### config.mk
export PLATFORM = ihp-sg13g2
export DESIGN_NAME = rotate_sequencer_flat
export DESIGN_NICKNAME = d
export VERILOG_FILES = /design/src/rtl/rotate_sequencer_if.sv /design/src/rtl/rotate_sequencer.sv /design/src/flat_wrapper.sv
export SDC_FILE = /design/constraint.sdc
export NUM_CORES = 1
export LEC_CHECK = 0
export ABC_AREA = 0
export BUFFER_PORTS_ARGS = -buffer_cell sg13g2_buf_2
export CORE_MARGIN = 20
export CORE_UTILIZATION = 30
export DETAILED_ROUTE_END_ITERATION = 10
export GPL_TIMING_DRIVEN = 1
export PLACE_DENSITY = 0.57
export SETUP_SLACK_MARGIN = 0.05
export SYNTH_ARGS = -nofsm -noshare
export SYNTH_HDL_FRONTEND = slang
export SYNTH_SLANG_ARGS = --single-unit
### constraint.sdc
create_clock -name clk -period 1.2 [get_ports clk]
set_input_delay 0.06 -clock clk [delete_from_list [all_inputs] [get_ports clk]]
set_output_delay 0.06 -clock clk [all_outputs]
set_load 0.005 [all_outputs]
### src/rtl/rotate_sequencer_if.sv
// Request/result bundle for rotate_sequencer: two requester ports plus the result port.
// The slave modport is the sequencer's side; the master modport is its environment's side.
interface rotate_sequencer_if #(
    parameter int WIDTH = 8,
    parameter int AMT_W = $clog2(WIDTH)
);
    logic             req0_valid;
    logic             req0_ready;
    logic [WIDTH-1:0] req0_a;
    logic [AMT_W-1:0] req0_amt;
    logic             req0_dir;

    logic             req1_valid;
    logic             req1_ready;
    logic [WIDTH-1:0] req1_a;
    logic [AMT_W-1:0] req1_amt;
    logic             req1_dir;

    logic             out_valid;
    logic             out_ready;
    logic [WIDTH-1:0] out_y;
    logic             out_id;

    modport master (
        output req0_valid, req0_a, req0_amt, req0_dir,
        output req1_valid, req1_a, req1_amt, req1_dir,
        output out_ready,
        input  req0_ready, req1_ready, out_valid, out_y, out_id
    );

    modport slave (
        input  req0_valid, req0_a, req0_amt, req0_dir,
        input  req1_valid, req1_a, req1_amt, req1_dir,
        input  out_ready,
        output req0_ready, req1_ready, out_valid, out_y, out_id
    );
endinterface

### src/rtl/rotate_sequencer.sv
// Round-robin scheduler for two requesters feeding a single-step rotator.
// Each accepted op is rotated one position per clock until its amount is used up.
module rotate_sequencer #(
    parameter int WIDTH = 8,
    parameter int AMT_W = $clog2(WIDTH)
) (
    input  logic                clk,
    input  logic                rst,
    rotate_sequencer_if.slave   bus,
    output logic                busy
);
    typedef enum logic [1:0] {IDLE, RUN, DONE} state_t;

    state_t           state_reg, state_next;
    logic [WIDTH-1:0] work_reg, work_next;
    logic [AMT_W-1:0] cnt_reg, cnt_next;
    logic             dir_reg, dir_next;
    logic             id_reg, id_next;
    logic             last_grant_reg, last_grant_next;

    logic             grant0, grant1;
    logic [WIDTH-1:0] rot_l, rot_r, rot_step;

    // Single-step rotator: a plain per-bit mux on direction.
    genvar gi;
    generate
        for (gi = 0; gi < WIDTH; gi++) begin : g_rot
            assign rot_l[gi] = work_reg[(gi + WIDTH - 1) % WIDTH];
            assign rot_r[gi] = work_reg[(gi + 1) % WIDTH];
        end
    endgenerate

    assign rot_step = dir_reg ? rot_r : rot_l;

    // Grant favours the requester that was not served last when both are asking.
    assign grant0 = (state_reg == IDLE) && bus.req0_valid && (!bus.req1_valid || last_grant_reg);
    assign grant1 = (state_reg == IDLE) && bus.req1_valid && (!bus.req0_valid || !last_grant_reg);

    assign bus.req0_ready = grant0;
    assign bus.req1_ready = grant1;
    assign bus.out_valid  = (state_reg == DONE);
    assign bus.out_y      = work_reg;
    assign bus.out_id     = id_reg;
    assign busy           = (state_reg != IDLE);

    always_comb begin
        state_next      = state_reg;
        work_next       = work_reg;
        cnt_next        = cnt_reg;
        dir_next        = dir_reg;
        id_next         = id_reg;
        last_grant_next = last_grant_reg;
        case (state_reg)
            IDLE: begin
                if (grant0) begin
                    work_next       = bus.req0_a;
                    cnt_next        = bus.req0_amt;
                    dir_next        = bus.req0_dir;
                    id_next         = 1'b0;
                    last_grant_next = 1'b0;
                    state_next      = (bus.req0_amt == '0) ? DONE : RUN;
                end else if (grant1) begin
                    work_next       = bus.req1_a;
                    cnt_next        = bus.req1_amt;
                    dir_next        = bus.req1_dir;
                    id_next         = 1'b1;
                    last_grant_next = 1'b1;
                    state_next      = (bus.req1_amt == '0) ? DONE : RUN;
                end
            end
            RUN: begin
                work_next = rot_step;
                cnt_next  = cnt_reg - AMT_W'(1);
                if (cnt_reg == AMT_W'(1)) begin
                    state_next = DONE;
                end
            end
            DONE: begin
                // Result holds until taken; no same-cycle hand-off to a new grant.
                if (bus.out_ready) begin
                    state_next = IDLE;
                end
            end
            default: state_next = IDLE;
        endcase
    end

    always_ff @(posedge clk) begin
        if (rst) begin
            state_reg      <= IDLE;
            work_reg       <= '0;
            cnt_reg        <= '0;
            dir_reg        <= 1'b0;
            id_reg         <= 1'b0;
            last_grant_reg <= 1'b1;
        end else begin
            state_reg      <= state_next;
            work_reg       <= work_next;
            cnt_reg        <= cnt_next;
            dir_reg        <= dir_next;
            id_reg         <= id_next;
            last_grant_reg <= last_grant_next;
        end
    end
endmodule
### src/flat_wrapper.sv
// flat-port wrapper written by rule: the top's interface ports become plain ports
module rotate_sequencer_flat 
#(
    parameter int WIDTH = 8,
    parameter int AMT_W = $clog2(WIDTH)
)
  (clk, rst, busy, bus_req0_valid, bus_req0_a, bus_req0_amt, bus_req0_dir, bus_req1_valid, bus_req1_a, bus_req1_amt, bus_req1_dir, bus_out_ready, bus_req0_ready, bus_req1_ready, bus_out_valid, bus_out_y, bus_out_id);
  rotate_sequencer_if #(.WIDTH(WIDTH), .AMT_W(AMT_W)) bus_i ();
  input  logic clk;
  input  logic rst;
  output logic busy;
  input wire logic [$bits(bus_i.req0_valid)-1:0] bus_req0_valid;
  input wire logic [$bits(bus_i.req0_a)-1:0] bus_req0_a;
  input wire logic [$bits(bus_i.req0_amt)-1:0] bus_req0_amt;
  input wire logic [$bits(bus_i.req0_dir)-1:0] bus_req0_dir;
  input wire logic [$bits(bus_i.req1_valid)-1:0] bus_req1_valid;
  input wire logic [$bits(bus_i.req1_a)-1:0] bus_req1_a;
  input wire logic [$bits(bus_i.req1_amt)-1:0] bus_req1_amt;
  input wire logic [$bits(bus_i.req1_dir)-1:0] bus_req1_dir;
  input wire logic [$bits(bus_i.out_ready)-1:0] bus_out_ready;
  output wire logic [$bits(bus_i.req0_ready)-1:0] bus_req0_ready;
  output wire logic [$bits(bus_i.req1_ready)-1:0] bus_req1_ready;
  output wire logic [$bits(bus_i.out_valid)-1:0] bus_out_valid;
  output wire logic [$bits(bus_i.out_y)-1:0] bus_out_y;
  output wire logic [$bits(bus_i.out_id)-1:0] bus_out_id;
  assign bus_i.req0_valid = bus_req0_valid;
  assign bus_i.req0_a = bus_req0_a;
  assign bus_i.req0_amt = bus_req0_amt;
  assign bus_i.req0_dir = bus_req0_dir;
  assign bus_i.req1_valid = bus_req1_valid;
  assign bus_i.req1_a = bus_req1_a;
  assign bus_i.req1_amt = bus_req1_amt;
  assign bus_i.req1_dir = bus_req1_dir;
  assign bus_i.out_ready = bus_out_ready;
  assign bus_req0_ready = bus_i.req0_ready;
  assign bus_req1_ready = bus_i.req1_ready;
  assign bus_out_valid = bus_i.out_valid;
  assign bus_out_y = bus_i.out_y;
  assign bus_out_id = bus_i.out_id;
  rotate_sequencer #(.WIDTH(WIDTH), .AMT_W(AMT_W)) u_core (.clk(clk), .rst(rst), .bus(bus_i), .busy(busy));
endmodule
# Word-level counts from Yosys, hierarchy flattened
# Index checks and enable logic that the tools add are counted.
# classes
n_reduce_logical,18
add_sub_neg,1
muxes,18
eq_ne,6
# ops
cell,count
2-to-1 mux 8 bit,3
case mux 8 bit (2 select lines),1
2-to-1 mux 2 bit,6
zero test 3 bit,2
2-to-1 mux 3 bit,2
case mux 2 bit (3 select lines),1
case mux 3 bit (2 select lines),1
nonzero test 2 bit,3
logical AND 1 bit,4
2-to-1 mux 1 bit,4
AND reduction 2 bit,2
== test 3 x 1 -> 1 bit (second input constant),1
zero test 1 bit,3
!= test 3 bit (second input constant),1
AND reduction 3 bit,1
subtractor 3 x 1 -> 3 bit (second input constant),1
== test 2 x 1 -> 1 bit (second input constant),1
== test 2 bit (second input constant),1
zero test 2 bit,1
logical OR 1 bit,2
!= test 2 x 1 -> 1 bit (second input constant),1
!= test 2 bit (second input constant),1
# word_totals
in_bits,29
ff_bits,16
elab_cells,49
out_inout_bits,13

# Logic depth before layout (Yosys ltp)
# Gate-level depths: netlist of run 1.
# logic_depth
word_depth,6
mapped_depth,6
mapped_depth_nobuf,4

# Worst setup path before layout of run 1
# Ideal clock, no wire load.
# synth_timing
path_kind,reg2reg
startpoint,register u_core.state_reg[0]
endpoint,register u_core.state_reg[0]
setup_ns,0.119
path_slack_ns,0.260
required_time_ns,1.081
n_path_buf,2
arrival_ns,0.821
stages_incl_launch_ff,7
period_less_slack_ns,0.940
path_cell_list,dfrbpq_1 buf_8 nor2_2 and3_1 buf_4 mux2_1 a21o_1
# synth_via
elab_chain_cells,5
word_cells_on_any_way,13
cone_classes,5 x eq/ne; 2 x mux; 6 x reduce/logical
# synth_lines
item,line_no,source
"start, declared",rotate_sequencer.sv:14,"state_t state_reg, state_next;"
"start signal, assigned",rotate_sequencer.sv:97,state_reg <= state_next;
zero test 2 bit (*),rotate_sequencer.sv:36,assign grant0 = (state_reg == IDLE) && bus.req0_valid && (!bus.req1_valid || last_grant_reg);
logical AND 1 bit (*) (2 in a row),rotate_sequencer.sv:36,
via bus_req0_ready,flat_wrapper.sv:21,output wire logic [$bits(bus_i.req0_ready)-1:0] bus_req0_ready;
!= test 3 bit (no source line) / 2-to-1 mux 2 bit (equally long branches),--,
AND reduction 3 bit (no source line) / case mux 2 bit (3 select lines) (equally long branches),--,
# Mark *: on every way through the listed nets, which the timed path passes. The rest lies on a longest branch.
# A chain may end at the register's enable or synchronous reset.

# Worst setup path in the final report of run 1
# layout_timing
startpoint,register u_core.state_reg[0]
endpoint,register u_core.work_reg[5] (netlist: u_core.bus.out_y[5])
# layout_via
elab_chain_cells,5
word_cells_on_any_way,11
cone_classes,2 x eq/ne; 2 x mux; 7 x reduce/logical
# layout_lines
item,line_no,source
zero test 2 bit,"rotate_sequencer.sv:36, rotate_sequencer.sv:37, rotate_sequencer.sv:53",
logical AND 1 bit (on tied branches) (2 in a row),"rotate_sequencer.sv:36, rotate_sequencer.sv:37",
2-to-1 mux 8 bit / != test 3 bit (equally long branches),--,
case mux 8 bit (2 select lines) / AND reduction 2 bit (equally long branches),--,
"end signal, assigned",rotate_sequencer.sv:98,work_reg <= work_next;
"end, declared",rotate_sequencer.sv:15,"logic [WIDTH-1:0] work_reg, work_next;"
# Several ways; a longest one is shown, not always the timed one.

==> flow_summary.ini, run 1 <==
[floorplanning]
design.die.area_um2 = 15260
core_um2 = 6592
die_boundary_width_um = 123.5
die_height_um = 123.5
num_tap_cells = 0
initial_utilization_pct = 31.76
core.rowCount = 21
io_pins = 42

[timing]
postLayoutSetupSlackWorst_ns = 0.1672
hold_viol = 0
clock_skew_ns = 0.006020
worst_pin_slew_ns = 0.1602
setup_viol_count_final = 0
max_fanout_violation_count = 0
setup_repair_after_global_routing_missed_its_margin = no
finalMaxSlewViolations = 0
setup_tns_ns = 0
layout_min_cycle_time_ns = 1.033
clock.fmax_ghz = 0.9683
slew-limit-headroom_pct = 93.61
finalCritPeriodShare_pct = 86.06

[cts]
post-cts-setup-buffer-count = 0
clock_tree_root_driver_cell = buf_4
htree_num_levels = 2
worstSkewPairLatency_ns = 0.19
cts_sinks = 16
path_clk_slew_ns = 0.04
tritoncts = built
tritoncts.num_buffers = 5
cts_hold_fix_bufs = 0
cts_repair_resize_count = 0
clock_path_buffers = 2

[worst_hold_path]
hold_depth = 3
hold_path_startpoint = bus_req1_a[6]
holdCritPathClass = input pin to register
hold_end = u_core.bus.out_y[6]$_SDFFE_PP0P_

[global_routing]
grt_antenna_before_repair = 0
overflow = 0
grtUsageTotal_pct = 4.698
grt_pass1_vias = 1332
grt_max_degree = 9
global_route_wire_length_before_repair_mm = 7.970

[power_and_ir_drop]
peakVddDrop_uv = 7766
cellInternalPower_uw = 1609
swShare_pct = 32.32
power_density_nw_per_um2 = 897.3
total_switching_power_uw = 768.2
p_seq_share_pct = 48.4
power_frac_clock_pct = 11.7
total_leakage_power_uw = 0.2528
pwr-share-comb_pct = 39.9

[synthesis]
netlist_area_um2 = 2094
synth_top_area_share_pct = 37.44
post_syn_area_per_cell_um2 = 13.09
synthFlopType = dfrbpq_1
synth.lib_cells_used.distinct = 27
synthCells = 160
yosys-top-cells-area = dfrbpq_1, nand3_1, nand2_1, o21ai_1, nand4_1
yosysSeqAreaShare_pct = 37.44
ys_ff_latch = 16
yosys_warnings = 1
netlist.top_cell.by_area = dfrbpq_1

[setup_path]
crit_path_capture_type = register
path_max_fanout = 6
timing.reg2reg.setup_slack_ns = 0.17
worstPathRequired_ns = 1.25
worst_r2r_src = u_core.state_reg[0]$_SDFFE_PP0P_
setup.worst_path.start = u_core.state_reg[0]$_SDFFE_PP0P_
timing.critical_path.from_type = register
timing.setup.critical_path_class = register to register
reg2regPathDepth = 5
worstPathArrival_ns = 1.09
crit-reg2reg-capture = u_core.bus.out_y[5]$_SDFFE_PP0P_
critical_path_cell_by_cell = or3_1 > and3_1 > buf_1 > nand3_1 > o21ai_1
timing.critical_path.slowest_cell_delay_ns = 0.23
worst_path_max_delay_cell = dfrbpq_1

[placed_design]
dp_slack_ns = 0.1808
dp_hpwl_mm = 4.171
numPlacedInstances = 221
gpl.final_weighted_congestion = 0.5102
place.port_buffers = 41

[drt]
detailedRoute.firstPassIterationCount = 4
vias_per_cell = 5.354
antenna_left = 0
drc = 0
detailroute.via_count = 1210
drt-initial-drc-count = 63
routed_wl_mm = 5.013
wire_per_inst_um = 22.18

[finish]
flip_flop_count_of_the_largest_register_all_copies_and_words_added = 8
proportion_of_layout_cells_with_a_drive_suffix_above_1_pct = 22.57
num-fill-cells = 453
post_layout_nonfiller_instances = 226
areaGrowthSynthToFinish_pct = 26.52
fin_nets = 257
insertedDiodeCount = 0

[flow_run]
cap_violations = 0

[status]
outcome = finished clean
[final cells by class]
type	instances	area [um2]	area share, %
multi-input combinational	117	1101	41.58
tie	16	116.1	4.384
sequential	16	783.8	29.59
timing repair buffer	57	493.5	18.63
clock buffer	5	72.58	2.740
inverter	15	81.65	3.082
[synthesized netlist by cell type, types with 2 or more instances]
| cell | instances |
|---|---|
| a21o_1 | 3 |
| mux2_1 | 2 |
| nor3_1 | 3 |
| nor2_1 | 10 |
| nand4_1 | 10 |
| nand2_1 | 21 |
| inv_1 | 15 |
| a21oi_1 | 12 |
| buf_4 | 3 |
| dfrbpq_1 | 16 |
| nand2b_1 | 11 |
| nand3_1 | 17 |
| nor2b_1 | 2 |
| buf_1 | 6 |
| and3_1 | 3 |
| a221oi_1 | 2 |
| o21ai_1 | 14 |
[stage by stage]
step           power (uW)  area [um2]  hold slack, ns  util, %
3_5_place_dp         2119        2576          0.2564    39.09
5_1_grt              2540        2649         0.05701    40.19
2_1_floorplan        1781        2203          0.1127        -
3_3_place_gp         2130        2576          0.2576    39.09
6_report             2377        2649         0.06295    40.19
4_1_cts              2403        2649         0.05779    40.19
[critical path, delay by kind of cell (launching register included)]
kind	cells	cell delay (ns)
simple gates	3	0.44
buf+inv	1	0.14
compound gates	1	0.09
flops	1	0.23
[layout by cell type (no fill, tap or decap)]
cell type and instances:
and4_1 1, nor3_1 3, nand2b_1 11, nand2_1 21, dfrbpq_1 16, a21oi_1 12, tiehi 16, or3_1 1
buf_4 5, a21oi_2 1, nand3b_1 1, a22oi_1 1, nand4_1 10, nor2_2 1, buf_1 13, nand3_1 17
o21ai_1 14, buf_2 44, nor2b_1 2, mux2_1 2, a221oi_1 2, a21o_1 3, and3_1 3, nor2_1 10
xor2_1 1, inv_1 15
[power by group through the flow]
stage | registers (uW) | clock network (uW) | logic [uW]
2_1_floorplan | 1120 | 0 | 661
3_3_place_gp | 1160 | 0 | 966
3_5_place_dp | 1160 | 0 | 955
4_1_cts | 1150 | 288 | 960
5_1_grt | 1180 | 304 | 1060
6_report | 1150 | 278 | 948
[kinds of logic after synthesis]
family,count (synthesis),synth area share (%)
AOI/OAI and AO/OA,33,15.68
muxes,2,1.733
DFF,16,37.44
buffers and inverters,26,9.619
other,1,0.3466
xor gates and xnor gates,1,0.6933
and+or+nand+nor,81,34.49
[layer usage]
layer | vias to the layer above | track usage [%] | wire [um]
Metal5 | - | 0 | 0
Metal4 | 0 | 0 | 76
Metal3 | 16 | 7.241 | 2135
Metal2 | 517 | 12.15 | 2802
Metal1 | 677 | - | -
[how the worst max path moves through the flow]
stage,cells after the start,end
after detailed placement,5,u_core.bus.out_y[5]$_SDFFE_PP0P_
after floorplan,6,u_core.state_reg[0]$_SDFFE_PP0P_
after global placement,4,u_core.state_reg[0]$_SDFFE_PP0P_
after CTS,5,u_core.bus.out_y[5]$_SDFFE_PP0P_
final,5,u_core.bus.out_y[5]$_SDFFE_PP0P_
after global routing,5,u_core.bus.out_y[5]$_SDFFE_PP0P_
Note: power is estimated with default switching activity, not from simulation.
==> run 2: changes to the inputs <==
--- a/config.mk
+++ b/config.mk
@@ -5,7 +5,7 @@
 export SDC_FILE = /design/constraint.sdc
 export NUM_CORES = 1
 export LEC_CHECK = 0
-export ABC_AREA = 0
+export ABC_AREA = 1
 export BUFFER_PORTS_ARGS = -buffer_cell sg13g2_buf_2
 export CORE_MARGIN = 20
 export CORE_UTILIZATION = 30
==> run 2 against run 1 <==
  * Register-to-register slack worse by 0.04 ns
  * Non-clock buffer count is 1 lower
  * Largest cell class unchanged
  * Hold slack worse by 0.033 ns
==> flow_summary.ini, run 2 <==
[finish]
final_util_pct = 40.23
layout.cells.most_common = buf_2
num-fill-cells = 452
post_layout_nonfiller_instances = 233
final_cell_mix = buf_2, a21oi_1, o21ai_1, nand2b_1, inv_1
flip_flop_count_of_the_largest_register_all_copies_and_words_added = 8
areaGrowthSynthToFinish_pct = 27.01
insertedDiodeCount = 0
proportion_of_layout_cells_with_a_drive_suffix_above_1_pct = 22.32
fin_nets = 264

[synthesis]
yosysSeqAreaShare_pct = 37.76
yosys.cell_count.top_type = a21oi_1
netlist_area_um2 = 2076
synthFlopType = dfrbpq_1
netlist.top_cell.by_area = dfrbpq_1
post_syn_area_per_cell_um2 = 12.50
synth_top_cells_by_count = a21oi_1, nand2b_1, o21ai_1
yosys_warnings = 1
ys_ff_latch = 16
synthCells = 166
synth_top_area_share_pct = 37.76
yosys-top-cells-area = dfrbpq_1, a21oi_1, nand2b_1, o21ai_1, nand3_1
synth.lib_cells_used.distinct = 19

[power_and_ir_drop]
peakVddDrop_uv = 5125
total_leakage_power_uw = 0.2503
cellInternalPower_uw = 1626
p_seq_share_pct = 46.9
power_density_nw_per_um2 = 940.5
total_switching_power_uw = 853.5
power_frac_clock_pct = 11.1
pwr-share-comb_pct = 42.0
swShare_pct = 34.43

[drt]
detail_route.wirelength.metal2_mm = 2.624
detailedRoute.firstPassIterationCount = 4
detailroute.via_count = 1190
routed_wl_mm = 4.900
route.metal3.wl_mm = 2.168
vias_per_cell = 5.107
antenna_left = 0
wire_per_inst_um = 21.03
drt-initial-drc-count = 22
drc = 0
detailroute.wirelength.metal4_um = 107

[setup_path]
crit_path_capture_type = register
worstPathArrival_ns = 1.14
path_max_fanout = 8
worstPathRequired_ns = 1.26
timing.critical_path.from_type = register
timing.setup.critical_path_class = register to register

[timing]
max_fanout_violation_count = 0
hold_viol = 0
postLayoutSetupSlackWorst_ns = 0.1244
setup_repair_after_global_routing_missed_its_margin = yes
setup_viol_count_final = 0
clock_skew_ns = 0.002636
clock.fmax_ghz = 0.9297
setup_tns_ns = 0
finalMaxSlewViolations = 0
slew-limit-headroom_pct = 93.23
finalCritPeriodShare_pct = 89.64
worst_pin_slew_ns = 0.1698
layout_min_cycle_time_ns = 1.076

[cts]
tritoncts = built
clock_tree_root_driver_cell = buf_4
cts_sinks = 16
path_clk_slew_ns = 0.04
worstSkewPairLatency_ns = 0.18
htree_num_levels = 2
tritoncts.num_buffers = 5
clock_path_buffers = 2

[floorplanning]
num_tap_cells = 0
initial_utilization_pct = 31.67
die_height_um = 123.2
core_um2 = 6554
io_pins = 42
design.die.area_um2 = 15170
die_boundary_width_um = 123.2
core.rowCount = 21

[placed_design]
numPlacedInstances = 227
dp_hpwl_mm = 4.161
gpl.final_weighted_congestion = 0.5144
dp_slack_ns = 0.08107
place.port_buffers = 41

[status]
outcome = finished clean

[global_routing]
grtUsageTotal_pct = 4.665
grt_busiest_layer = Metal2
overflow = 0
global_route_wire_length_before_repair_mm = 7.826
grt_antenna_before_repair = 0
metal2_usage_grt_pct = 11.59
grt_pass1_vias = 1247
grt_util_metal3_pct = 7.563
gr-usage-metal4_pct = 0
grt_max_degree = 9

[worst_hold_path]
holdCritPathClass = input pin to register

[flow_run]
cap_violations = 0
==> run 2: changes by cell type after synthesis, moves of 3 or more <==
cell      change
a21o_1        -3
a21oi_1      +14
and3_1        -3
inv_1         +5
nand2_1       -4
nand2b_1     +11
nand4_1       -8
nor2_1        -3
nor3_1        -3
o21ai_1       +8
==> run 2: cells by family (layout without fill, tap and decap cells) <==
group,Yosys count,count (layout),synth area share (%)
buf+inv,30,82,11.28
flops,16,16,37.76
other cells,1,16,0.3497
compound gates,50,50,22.03
simple gates,68,68,27.89
xor+xnor,1,1,0.6993
==> run 2: what timing repair did <==
action                                  in CTS  in global routing
hold buffers                                 0                  0
endpoints found under the setup margin       0                  9
gates resized for setup                      0                  0
setup buffers                                0                  1
==> run 2: final timing paths <==
path,from,to,slack [ns],depth (start not counted)
hold / removal,rst,u_core.dir_reg$_SDFFE_PP0P_,0.03,2
hold reg to reg,u_core.bus.out_id$_SDFFE_PP0P_,u_core.bus.out_id$_SDFFE_PP0P_,0.33,2
setup / recovery,u_core.state_reg[0]$_SDFFE_PP0P_,u_core.state_reg[0]$_SDFFE_PP0P_,0.12,9
setup reg to reg,u_core.state_reg[0]$_SDFFE_PP0P_,u_core.state_reg[0]$_SDFFE_PP0P_,0.12,9
==> run 2: per-stage QoR <==
step	hold WS [ns]	instance area, um2	total power, uW
finish	0.03016	2636	2479
global route	0.01955	2636	2687
CTS	0.02542	2622	2502
detailed placement	0.2226	2549	2219
global placement	0.2263	2549	2212
floorplan	0.1127	2185	1866
==> run 2: area by class of cell <==
class	instances	area (um2)	share of cell area, %
clock buffer	5	72.58	2.753
inverter	21	119.8	4.542
multi-input combinational	119	1051	39.85
sequential	16	783.8	29.73
tie	16	116.1	4.405
timing repair buffer	56	493.5	18.72
==> run 2: power by group through the flow <==
| stage | registers [uW] | clock network, uW | logic, uW |
|---|---|---|---|
| after detailed placement | 1170 | 0 | 1050 |
| after global placement | 1170 | 0 | 1040 |
| after CTS | 1170 | 285 | 1050 |
| final | 1160 | 275 | 1040 |
| after global routing | 1190 | 308 | 1190 |
| after floorplan | 1140 | 0 | 731 |
==> run 2: per-layer routing <==
metal	up-vias	part of all wire, %
Metal5	-	0
Metal4	0	2.2
Metal3	24	44
Metal2	489	54
Metal1	677	-
==> run 2: critical path, cell delays in order, from the launching register on <==
cell      delay (ns)
dfrbpq_1        0.21
nor2_2          0.11
nand3_1         0.11
buf_4           0.11
buf_2           0.11
nand3_1         0.06
nand2_1         0.05
nor2b_1         0.06
nand2_1         0.06
a21oi_1         0.06
